## src/rtl/instr_loader.sv

```systemverilog
// instr_loader
//   Fills the CPU's 256x9 instruction memory from a host byte stream and keeps
//   the CPU control unit in reset until the whole program has been written.
//
//   Stream: count byte C (N = C+1 words), then N pairs HI, LO.
//     HI = {1'b1, 6'b0, instr[8]}   LO = instr[7:0]
//   Words are written to consecutive addresses starting at 0.
//
//   Handshake: a byte moves on a rising clk edge where in_valid & in_ready.
//   in_ready depends only on the state. in_valid while in_ready=0 is ignored,
//   and that byte stays with the host.
//
// Ports
//   clk        clock, rising edge
//   reset      asynchronous, active-high
//   start      one-cycle pulse; begins a load from IDLE, DONE or ERR
//   in_data    host byte
//   in_valid   host byte valid
//   in_ready   loader can accept a byte (COUNT, HI, LO)
//   mem_we     one-cycle write strobe per word
//   mem_addr   write address (register)
//   mem_wdata  write data {opcode[2:0], ra1, ra2, wa} (register)
//   cpu_hold   holds the CPU control unit in reset (low only in DONE)
//   busy       load in progress (COUNT, HI, LO, WRITE)
//   load_done  level; the full program is written
//   err        level; bad HI marker, load aborted
//   dbg_state  current FSM state encoding
module instr_loader #(
  parameter int ADDR_W = 8
) (
  input  logic              clk,
  input  logic              reset,
  input  logic              start,
  input  logic [7:0]        in_data,
  input  logic              in_valid,
  output logic              in_ready,
  output logic              mem_we,
  output logic [ADDR_W-1:0] mem_addr,
  output logic [8:0]        mem_wdata,
  output logic              cpu_hold,
  output logic              busy,
  output logic              load_done,
  output logic              err,
  output logic [2:0]        dbg_state
);

  typedef enum logic [2:0] {
    S_IDLE  = 3'd0,
    S_COUNT = 3'd1,
    S_HI    = 3'd2,
    S_LO    = 3'd3,
    S_WRITE = 3'd4,
    S_DONE  = 3'd5,
    S_ERR   = 3'd6
  } state_t;

  state_t            r_state;
  state_t            w_next;
  logic [ADDR_W-1:0] r_addr;
  logic [8:0]        r_wdata;
  logic [7:0]        r_remaining;   // words still to write after the current one

  logic w_xfer;
  logic w_marker_ok;
  logic w_start_ok;

  assign w_xfer      = in_valid & in_ready;
  assign w_marker_ok = in_data[7] & (in_data[6:1] == 6'd0);
  // A start pulse only restarts from a resting state; mid-load it is dropped.
  assign w_start_ok  = start & ((r_state == S_IDLE) | (r_state == S_DONE) |
                                (r_state == S_ERR));

  // State register
  always_ff @(posedge clk or posedge reset) begin
    if (reset) r_state <= S_IDLE;
    else       r_state <= w_next;
  end

  // Next-state logic
  always_comb begin
    w_next = r_state;
    case (r_state)
      S_IDLE:  if (w_start_ok) w_next = S_COUNT;
      S_COUNT: if (w_xfer) w_next = S_HI;
      S_HI:    if (w_xfer) w_next = w_marker_ok ? S_LO : S_ERR;
      S_LO:    if (w_xfer) w_next = S_WRITE;
      S_WRITE: w_next = (r_remaining == 8'd0) ? S_DONE : S_HI;
      S_DONE:  if (w_start_ok) w_next = S_COUNT;
      S_ERR:   if (w_start_ok) w_next = S_COUNT;
      default: w_next = S_IDLE;
    endcase
  end

  // Moore output decode
  always_comb begin
    in_ready  = 1'b0;
    mem_we    = 1'b0;
    cpu_hold  = 1'b1;
    busy      = 1'b0;
    load_done = 1'b0;
    err       = 1'b0;
    case (r_state)
      S_COUNT, S_HI, S_LO: begin
        in_ready = 1'b1;
        busy     = 1'b1;
      end
      S_WRITE: begin
        mem_we = 1'b1;
        busy   = 1'b1;
      end
      S_DONE: begin
        load_done = 1'b1;
        cpu_hold  = 1'b0;
      end
      S_ERR:   err = 1'b1;
      default: ;
    endcase
  end

  // Datapath: address, write data and remaining-word counter
  always_ff @(posedge clk or posedge reset) begin
    if (reset) begin
      r_addr      <= '0;
      r_wdata     <= 9'd0;
      r_remaining <= 8'd0;
    end else begin
      case (r_state)
        S_COUNT: if (w_xfer) begin
          r_remaining <= in_data;
          r_addr      <= '0;
        end
        S_HI: if (w_xfer && w_marker_ok) r_wdata[8] <= in_data[0];
        S_LO: if (w_xfer) r_wdata[7:0] <= in_data;
        S_WRITE: begin
          // After the last word the address stays on it (no wrap to 0).
          if (r_remaining != 8'd0) begin
            r_remaining <= r_remaining - 8'd1;
            r_addr      <= r_addr + ADDR_W'(1);
          end
        end
        default: ;
      endcase
    end
  end

  assign mem_addr  = r_addr;
  assign mem_wdata = r_wdata;
  assign dbg_state = r_state;

endmodule

```

## config.mk

```make
export PLATFORM = ihp-sg13g2
export DESIGN_NAME = instr_loader
export DESIGN_NICKNAME = d
export VERILOG_FILES = /design/src/rtl/instr_loader.sv
export SDC_FILE = /design/constraint.sdc
export NUM_CORES = 1
export LEC_CHECK = 0
export BUFFER_PORTS_ARGS = -buffer_cell sg13g2_buf_2
export CELL_PAD_IN_SITES_DETAIL_PLACEMENT = 1
export CELL_PAD_IN_SITES_GLOBAL_PLACEMENT = 2
export CORE_UTILIZATION = 35
export DETAILED_ROUTE_END_ITERATION = 7
export PLACE_DENSITY = 0.86
export SKIP_CTS_REPAIR_TIMING = 1
export SLEW_MARGIN = 30
export SYNTH_ARGS = -nofsm -noshare
export SYNTH_HDL_FRONTEND = slang
export SYNTH_SLANG_ARGS = --single-unit
```

## constraint.sdc

```tcl
create_clock -name clk -period 1.2 [get_ports clk]
set_input_delay 0.06 -clock clk [delete_from_list [all_inputs] [get_ports clk]]
set_output_delay 0.06 -clock clk [all_outputs]
set_load 0.05 [all_outputs]
```

==> results.py, run 1 <==
metrics = {
    "logic_synthesis": {
        "synth_xor_area_share_pct": 1.478,
        "synth_comb_area_leader": "simple AND/OR/NAND/NOR gates",
        "synth_fp_nets": 187,
        "seq_area_frac_synth_pct": 46.55,
        "synthFlopType": "dfrbpq_1",
        "yosys_warnings": 1,
        "ys_ff_latch": 28,
        "synth.mux.area_fraction_pct": 5.542,
        "syn_inst": 175,
        "synth.avg_cell_area_sq_um": 16.84,
        "synth_compound_area_share_pct": 15.88,
        "synth_cell_types": 34,
        "yosys.area_share.simple_pct": 22.48,
        "netlist_area_sq_um": 2947,
    },
    "hold_path": {
        "hold_path.class": "in2reg",
        "worstHoldStart": "in_data[7]",
    },
    "clock_network": {
        "cts_root_buf": "buf_4",
        "cts_tree": "built",
        "numCtsBuffers": 5,
        "clock_path_buffers": 2,
        "clk_latency_ns": 0.20,
        "clkTransAtPathRegs_ns": 0.05,
        "cts.sinks": 28,
        "cts.htree.levels": 2,
    },
    "sta": {
        "fin_tns_setup_ns": 0,
        "max_freq_mhz": 903.4,
        "hold_viol": 0,
        "fanout_violations": 0,
        "setup_viol": 0,
        "final.min_clock_period_ns": 1.107,
        "worstMarginPinSlew_ns": 0.2401,
        "slew_headroom_pct": 90.42,
        "hold_ws_ns": 0.06736,
        "fin_crit_sh_pct": 92.25,
        "skew_ns": 0.004137,
        "drv_slew": 0,
    },
    "final_layout": {
        "diodes": 0,
        "nets": 244,
        "finalNonFillerCells": 233,
        "areaGrowthSynthToFinish_pct": 16.63,
        "mostFrequentLayoutCell": "buf_2",
        "mostFrequentLayoutCells": "buf_2, dfrbpq_1, o21ai_1",
        "finish.utilization_pct": 43.34,
        "drive_gt1_share_pct": 26.61,
    },
    "route": {
        "drt_iter0_markers": 58,
        "dr_wl_metal3_microns": 2648,
        "detail-route-antenna-nets": 0,
        "wire_per_inst_microns": 26.99,
        "wl_microns": 6288,
        "drc_errors": 0,
        "wl_metal2_microns": 3562,
        "dr.pass1.iters": 5,
        "vias": 1455,
        "wl_metal4_microns": 78,
        "routed_via_density": 6.245,
    },
    "pwr": {
        "pwr-share-clk_pct": 9.8,
        "switching_share_pct": 36.43,
        "irDropWorstVdd_mv": 8.536,
        "power_density_nw_per_um2": 1162,
        "sequentialPowerShare_pct": 48.3,
        "p_sw_uw": 1454,
        "comb_power_share_pct": 42.0,
        "leakage_uw": 0.2741,
        "p_int_uw": 2537,
    },
    "worst_setup_path": {
        "cpLargestDelayFamily": "compound AO/OA/AOI/OAI gates",
        "cp.arrival_ns": 1.19,
        "start_kind": "register",
        "cpPeakStageDelay_ns": 0.22,
        "path_cells": "nor2b_2 -> nand2b_2 -> buf_8 -> inv_16 -> a21oi_2 -> buf_1 -> o21ai_1 -> o21ai_1",
        "cp_num_buf_inv": 3,
        "crit_path_max_fanout": 7,
        "worst_path_max_delay_cell": "dfrbpq_2",
        "rr_startpoint": "dbg_state[2]",
        "cpMostUsedCell": "o21ai_1",
        "critical_path_class": "reg2reg",
        "end_kind": "register",
        "crit_start": "dbg_state[2]",
        "cp_data_required_time_ns": 1.28,
        "ff2ff_setup_slack_ns": 0.09,
    },
    "placement": {
        "gp_congestion": 0.4970,
        "portBuffers": 37,
        "hpwl_microns": 4945,
        "placedCellCount": 224,
    },
    "grt": {
        "antenna_found_initial": 0,
        "grt_pass1_vias": 1539,
        "grt_max_degree": 9,
        "grt_pass1_wl_microns": 9669,
        "overflow": 0,
        "grtUsageTotal_pct": 5.471,
    },
    "floorplanning": {
        "die_area_sq_um": 16070,
        "die_h_microns": 126.8,
        "rows": 23,
        "fp.dieW_microns": 126.8,
        "core_sq_um": 7929,
        "start_util_pct": 37.16,
        "tap_cells": 0,
        "io_pins": 38,
    },
    "job": {
        "cap_violations": 0,
    },
    "status": {
        "status": "completed",
    },
}
[cell usage after synthesis, types with 4 or more instances]
master	count	share of area, %
a21o_1	6	2.6
a21oi_1	6	1.8
a221oi_1	5	2.5
and2_1	4	1.2
buf_8	5	4.0
dfrbpq_1	28	47
inv_1	11	2.0
mux2_1	9	5.5
nand2_1	15	3.7
nand3_1	6	1.8
nor2_1	18	4.4
nor2b_1	5	1.5
nor3_1	4	1.2
nor3_2	4	2.2
o21ai_1	24	7.4
[stage by stage]
stage,power [uW],cell area [sq um],setup slack (ns)
after floorplan,3197,2950,0.02138
after global placement,3570,3293,0.1001
after detailed placement,3581,3293,0.03111
after CTS,3973,3387,0.007774
after global routing,4210,3436,-0.004147
final,3992,3436,0.09303
[flip-flops by register name (all words and copies together), names as in the netlist]
| signal | flops |
|---|---|
| mem_wdata | 9 |
| mem_addr | 8 |
| dbg_state | 3 |
| r_remaining | 8 |
[worst register-to-register path: stages, from the launching register on]
cell and delay (ns):
dfrbpq_2 0.22, nor2b_2 0.15, nand2b_2 0.08, buf_8 0.10, inv_16 0.03, a21oi_2 0.09
buf_1 0.14, o21ai_1 0.13, o21ai_1 0.06
[per-layer routing]
| layer | share of wire [%] | track usage, % | vias to the layer above |
|---|---|---|---|
| Metal3 | 42 | 8.528 | 14 |
| Metal5 | 0 | 0 | - |
| Metal4 | 1.2 | 0.02968 | 0 |
| Metal2 | 57 | 13.98 | 690 |
| Metal1 | - | - | 751 |
[path summary, 6_finish.rpt]
kind                                     end  cells past startpoint
max in group asynchronous       mem_wdata[2]                      3
worst min-delay path            mem_wdata[7]                      2
min in group asynchronous       dbg_state[0]                      2
worst max-delay path             mem_addr[6]                      8
worst min register to register  mem_wdata[8]                      2
worst max register to register   mem_addr[6]                      8
[power groups by stage]
stage	Combinational [uW]	Sequential (uW)	Clock, uW
final	1680	1930	389
after global routing	1820	1960	434
after CTS	1650	1930	399
after detailed placement	1640	1940	0
after global placement	1630	1940	0
after floorplan	942	2260	0
[logic make-up after synthesis]
group | Yosys count
xor gates and xnor gates | 3
muxes | 9
DFF | 28
buffers and inverters | 20
AOI/OAI and AO/OA | 45
and+or+nand+nor | 70
[area by class of cell]
| type | instances | area, sq um |
|---|---|---|
| fillers | 570 | 4492 |
| flip-flops and latches | 28 | 1375 |
| multi-input cells | 127 | 1339 |
| repair buffers | 58 | 531.6 |
| inverters | 12 | 96.16 |
| clock buffers | 8 | 94.35 |
No activity file was read; power rests on OpenSTA's default activity.
==> run 2: changes to the inputs <==
--- a/config.mk
+++ b/config.mk
@@ -11,6 +11,7 @@
 export CORE_UTILIZATION = 35
 export DETAILED_ROUTE_END_ITERATION = 7
 export PLACE_DENSITY = 0.86
+export RECOVER_POWER = 100
 export SKIP_CTS_REPAIR_TIMING = 1
 export SLEW_MARGIN = 30
 export SYNTH_ARGS = -nofsm -noshare
==> run 2 against run 1 <==
  * Largest cell class unchanged
  * Cell count did not move
  * Critical path depth stayed put
  * Sequential cell count is the same
  * Cell area shrank 0.79%
  * Clock-buffer cell count unchanged
  * First-iteration DRC count fell by 1.7%
  * Combinational power is 2% lower
==> results.py, run 2 (synthesis results as in run 1) <==
metrics = {
    "final_layout": {
        "mostFrequentLayoutCell": "buf_1",
        "finish.utilization_pct": 43.00,
        "largest_reg_flops": 9,
        "mostFrequentLayoutCells": "buf_1, dfrbpq_1, o21ai_1, buf_2, nor2_1",
        "areaGrowthSynthToFinish_pct": 15.70,
        "diodes": 0,
        "nets": 244,
        "fill_cells": 576,
        "drive_gt1_share_pct": 20.17,
    },
    "hold_path": {
        "hold_path.class": "in2reg",
        "hold_depth": 2,
        "min_to": "mem_wdata[7]",
        "worstHoldStart": "in_data[7]",
    },
    "clock_network": {
        "cts.sinks": 28,
        "numCtsBuffers": 5,
        "cts.htree.levels": 2,
        "cts_root_buf": "buf_4",
        "clk_latency_ns": 0.20,
        "cts_tree": "built",
        "clock_path_buffers": 2,
        "clkTransAtPathRegs_ns": 0.05,
    },
    "worst_setup_path": {
        "ff2ff_path_depth": 8,
        "end_kind": "register",
        "path_cells": "nor2b_2 -> nand2b_2 -> buf_8 -> inv_16 -> a21oi_2 -> buf_1 -> o21ai_1 -> o21ai_1",
        "crit_path_max_fanout": 7,
        "cpMostUsedCell": "o21ai_1",
        "critical_path_class": "reg2reg",
        "cpPeakStageDelay_ns": 0.22,
        "cp_num_buf_inv": 3,
        "crit_start": "dbg_state[2]",
        "rr_endpoint": "mem_addr[6]",
        "ff2ff_setup_slack_ns": 0.1,
        "rr_startpoint": "dbg_state[2]",
        "cp.arrival_ns": 1.19,
        "start_kind": "register",
        "cp_data_required_time_ns": 1.29,
        "worst_path_max_delay_cell": "dfrbpq_2",
        "cpLargestDelayFamily": "compound AO/OA/AOI/OAI gates",
    },
    "grt": {
        "antenna_found_initial": 0,
        "grt_pass1_wl_microns": 9669,
        "overflow": 0,
        "grt_pass1_vias": 1539,
        "grtUsageTotal_pct": 5.471,
        "grt_max_degree": 9,
    },
    "job": {
        "cap_violations": 0,
    },
    "sta": {
        "hold_ws_ns": 0.06902,
        "fanout_violations": 0,
        "slew_headroom_pct": 89.77,
        "fin_crit_sh_pct": 92.08,
        "skew_ns": 0.004344,
        "fin_tns_setup_ns": 0,
        "setup_viol": 0,
        "max_freq_mhz": 905.1,
        "worstMarginPinSlew_ns": 0.2564,
        "hold_viol": 0,
        "drv_slew": 0,
        "final.min_clock_period_ns": 1.105,
    },
    "route": {
        "wl_microns": 6271,
        "detail-route-antenna-nets": 0,
        "wire_per_inst_microns": 26.91,
        "drc_errors": 0,
        "dr.pass1.iters": 5,
        "routed_via_density": 6.210,
        "drt_iter0_markers": 57,
        "vias": 1447,
    },
    "pwr": {
        "power_density_nw_per_um2": 1161,
        "finalPower_uw": 3957,
        "irDropWorstVdd_mv": 8.576,
        "leakage_uw": 0.2744,
    },
    "floorplanning": {
        "die_h_microns": 126.8,
        "rows": 23,
        "io_pins": 38,
        "tap_cells": 0,
        "start_util_pct": 37.16,
        "die_area_sq_um": 16070,
        "fp.dieW_microns": 126.8,
        "core_sq_um": 7929,
    },
    "placement": {
        "hpwl_microns": 4945,
        "gp_congestion": 0.4970,
        "portBuffers": 37,
    },
    "status": {
        "status": "completed",
    },
}
==> run 2: cell count changes in the layout (fill, tap and decap cells not counted) <==
cell / delta
buf_2: -15
buf_1: +15
==> run 2: how the worst max path moves through the flow <==
stage	cells past startpoint	endpoint	slack, ns
after floorplan	8	r_remaining[5]	0.02
after detailed placement	7	mem_addr[6]	0.03
final	8	mem_addr[6]	0.1
after global placement	5	mem_addr[7]	0.10
after CTS	7	mem_addr[6]	0.008
after global routing	5	mem_addr[7]	-0.004
==> run 2: metal layers <==
metal	wire (microns)	up-vias	track usage (%)
Metal1	-	750	-
Metal2	3559	681	13.98
Metal3	2634	16	8.528
Metal4	76	0	0.02968
Metal5	0	-	0
==> run 2: power breakdown <==
group          switching, uW  internal, uW  total [uW]
Sequential               191          1730        1920
Clock                    208           183         391
Combinational           1050           587        1640
Total                   1450          2500        3960
==> run 2: stage by stage <==
stage	instances	area [sq um]	worst slack, ns
2_1_floorplan	175	2950	0.02138
3_3_place_gp	224	3293	0.1001
3_5_place_dp	224	3293	0.03111
6_report	233	3409	0.09510
5_1_grt	233	3409	-0.004140
4_1_cts	232	3387	0.007774
==> run 2: cell type report <==
class,count,area [sq um],share of cell area (%)
Sequential cell,28,1375,40.34
Multi-Input combinational cell,127,1339,39.28
Timing Repair Buffer,58,504.4,14.80
Inverter,12,96.16,2.821
Clock buffer,8,94.35,2.767
==> run 2: worst register-to-register path, stage delays in order, from the launching register on <==
cell and delay (ns):
dfrbpq_2 0.22, nor2b_2 0.15, nand2b_2 0.08, buf_8 0.10, inv_16 0.03, a21oi_2 0.09, buf_1 0.14, o21ai_1 0.13
o21ai_1 0.06
==> run 3: changes to the inputs <==
--- a/config.mk
+++ b/config.mk
@@ -5,12 +5,13 @@
 export SDC_FILE = /design/constraint.sdc
 export NUM_CORES = 1
 export LEC_CHECK = 0
+export ABC_AREA = 1
 export BUFFER_PORTS_ARGS = -buffer_cell sg13g2_buf_2
 export CELL_PAD_IN_SITES_DETAIL_PLACEMENT = 1
 export CELL_PAD_IN_SITES_GLOBAL_PLACEMENT = 2
-export CORE_UTILIZATION = 35
+export CORE_UTILIZATION = 33
 export DETAILED_ROUTE_END_ITERATION = 7
-export PLACE_DENSITY = 0.86
+export PLACE_DENSITY = 0.87
 export RECOVER_POWER = 100
 export SKIP_CTS_REPAIR_TIMING = 1
 export SLEW_MARGIN = 30
==> run 3 against run 2 <==
  * Combinational power is 9.8% higher
  * Power is 3.9% higher
  * Via count is 9.3% higher
  * Register-to-register slack hardly changed
  * Clock-buffer cell count stayed put
  * Largest power group unchanged
  * Worst hold slack worse by 0.0094 ns
  * Utilization is 1.7 points lower
  * Critical endpoint is now busy
  * Cell count is 23% higher
==> results.py, run 3 <==
metrics = {
    "pwr": {
        "pwr-share-clk_pct": 9.4,
        "sequentialPowerShare_pct": 46.9,
        "p_sw_uw": 1643,
        "leakage_uw": 0.2857,
        "finalPower_uw": 4110,
        "comb_power_share_pct": 43.7,
        "p_int_uw": 2467,
        "switching_share_pct": 39.96,
        "irDropWorstVdd_mv": 4.842,
        "power_density_nw_per_um2": 1184,
    },
    "final_layout": {
        "nets": 298,
        "largest_reg_flops": 9,
        "finalNonFillerCells": 287,
        "mostFrequentLayoutCells": "nand2_1, buf_1, nand3_1, dfrbpq_1, inv_1",
        "diodes": 0,
        "mostFrequentLayoutCell": "nand2_1",
        "areaGrowthSynthToFinish_pct": 20.76,
        "drive_gt1_share_pct": 11.50,
    },
    "clock_network": {
        "cts_root_buf": "buf_4",
        "cts_tree": "built",
        "clock_path_buffers": 2,
        "clkTransAtPathRegs_ns": 0.05,
        "cts.htree.levels": 2,
        "numCtsBuffers": 5,
        "clk_latency_ns": 0.20,
        "cts.sinks": 28,
    },
    "sta": {
        "drv_slew": 0,
        "final.min_clock_period_ns": 1.103,
        "slew_headroom_pct": 90.29,
        "max_freq_mhz": 906.6,
        "setup_viol": 0,
        "fanout_violations": 0,
        "fin_crit_sh_pct": 91.92,
        "fin_tns_setup_ns": 0,
        "skew_ns": 0.003743,
        "worstMarginPinSlew_ns": 0.2435,
        "hold_viol": 0,
        "setup_ws_ns": 0.09692,
        "hold_ws_ns": 0.05959,
        "rsz0062_at_grt": "false",
    },
    "logic_synthesis": {
        "synth_top_area_share_pct": 47.70,
        "syn_inst": 216,
        "synth.avg_cell_area_sq_um": 13.31,
        "yosys.area_share.simple_pct": 34.45,
        "synth_fp_nets": 228,
        "ys_ff_latch": 28,
        "netlist_area_sq_um": 2876,
        "synth_top_area_cell": "dfrbpq_1",
        "synth_xor_area_share_pct": 0.5047,
        "synth_cell_types": 21,
        "synth.most_common_cell": "nand2_1",
        "synthFlopType": "dfrbpq_1",
        "synth_common_cells": "nand2_1, dfrbpq_1, inv_1, nand3_1, o21ai_1",
        "yosys_warnings": 1,
        "synth.mux.area_fraction_pct": 0,
        "netlist_top_cells_area": "dfrbpq_1, nand2_1, nand3_1, o21ai_1, inv_1",
        "seq_area_frac_synth_pct": 47.70,
        "synth_compound_area_share_pct": 9.903,
        "synth_comb_area_leader": "simple AND/OR/NAND/NOR gates",
    },
    "grt": {
        "antenna_found_initial": 0,
        "grtUsagemetal3_pct": 8.968,
        "grt_most_used_layer": "Metal2",
        "grt_pass1_wl_microns": 9993,
        "grtUsageTotal_pct": 5.318,
        "grt_max_degree": 9,
        "grtUsagemetal2_pct": 12.70,
        "overflow": 0,
        "grt_pass1_vias": 1702,
        "metal4_usage_pct": 0,
    },
    "worst_setup_path": {
        "cp.arrival_ns": 1.04,
        "start_kind": "register",
        "cpPeakStageDelay_ns": 0.22,
        "end_kind": "output pin",
        "path_cells": "inv_2 -> nor3_2 -> inv_1 -> buf_1 -> nand2_1 -> buf_2",
        "crit_path_max_fanout": 6,
        "worst_path_max_delay_cell": "dfrbpq_2",
        "critical_path_class": "reg2out",
        "cpLargestDelayFamily": "buffers and inverters",
        "cp_data_required_time_ns": 1.14,
        "ff2ff_path_depth": 9,
        "cp_num_buf_inv": 4,
        "crit_cells": 6,
    },
    "route": {
        "routed_via_density": 5.512,
        "wire_per_inst_microns": 21.90,
        "vias": 1582,
        "dr.pass1.iters": 4,
        "drc_errors": 0,
        "detail-route-antenna-nets": 0,
        "wl_microns": 6284,
        "drt_iter0_markers": 99,
    },
    "floorplanning": {
        "die_area_sq_um": 16470,
        "tap_cells": 0,
        "io_pins": 38,
        "die_h_microns": 128.4,
        "core_sq_um": 8404,
        "rows": 24,
        "fp.dieW_microns": 128.4,
        "start_util_pct": 34.22,
    },
    "hold_path": {
        "hold_depth": 3,
        "hold_path.class": "in2reg",
    },
    "placement": {
        "gp_congestion": 0.4608,
        "dpl_worst_slack_ns": 0.04133,
        "hpwl_microns": 5104,
        "placedCellCount": 273,
        "portBuffers": 37,
    },
    "status": {
        "status": "completed",
    },
    "job": {
        "cap_violations": 0,
    },
}
## run 3: cell types whose count changed after synthesis, moves of 5 or more
cell and change:
nand2_1 +43, nand3_1 +20, inv_1 +16, mux2_1 -9, a21o_1 -6, o21ai_1 -6
a21oi_1 +5, a221oi_1 -5, buf_1 +5, buf_8 -5
## run 3: through the flow
stage	util, %	cell area [sq um]
floorplan	-	2885
detailed placement	39.98	3360
finish	41.32	3473
CTS	41.11	3455
global placement	39.98	3360
global route	41.32	3473
## run 3: logic make-up (layout without fill, tap and decap cells)
logic type             Yosys count  after routing
buffers and inverters           35            106
AND/OR/NAND/NOR                121            121
AO/OA/AOI/OAI                   31             31
flip-flops                      28             28
XOR/XNOR                         1              1
## run 3: power groups by stage
stage,clock [uW],sequential (uW),combinational [uW]
after floorplan,0,2260,905
after global placement,0,1940,1780
after detailed placement,0,1950,1790
after CTS,403,1930,1800
after global routing,436,1950,1990
final,388,1930,1800
## run 3: path summary, 6_finish.rpt
| path | startpoint | endpoint | slack, ns |
|---|---|---|---|
| min | in_data[7] | mem_wdata[7] | 0.06 |
| max | dbg_state[2] | busy | 0.1 |
| min in group asynchronous | reset | mem_wdata[4] | 0.21 |
| max in group asynchronous | reset | mem_addr[4] | 0.69 |
| min reg2reg | mem_wdata[2] | mem_wdata[2] | 0.29 |
| max reg2reg | r_remaining[1] | mem_addr[6] | 0.1 |
## run 3: cell type report
type | instances | area (sq um)
fillers | 662 | 4932
flip-flops and latches | 28 | 1375
multi-input cells | 153 | 1294
repair buffers | 71 | 558.8
inverters | 27 | 150.6
clock buffers | 8 | 94.35
## run 3: metal layers
| metal | vias to the layer above | routed length [microns] |
|---|---|---|
| Metal2 | 708 | 3386 |
| Metal4 | 0 | 49 |
| Metal1 | 863 | - |
| Metal5 | - | 0 |
| Metal3 | 11 | 2848 |
## run 3: worst min-delay path, stage by stage
cell,delay [ns]
buf_2,0.06
inv_1,0.04
o21ai_1,0.06
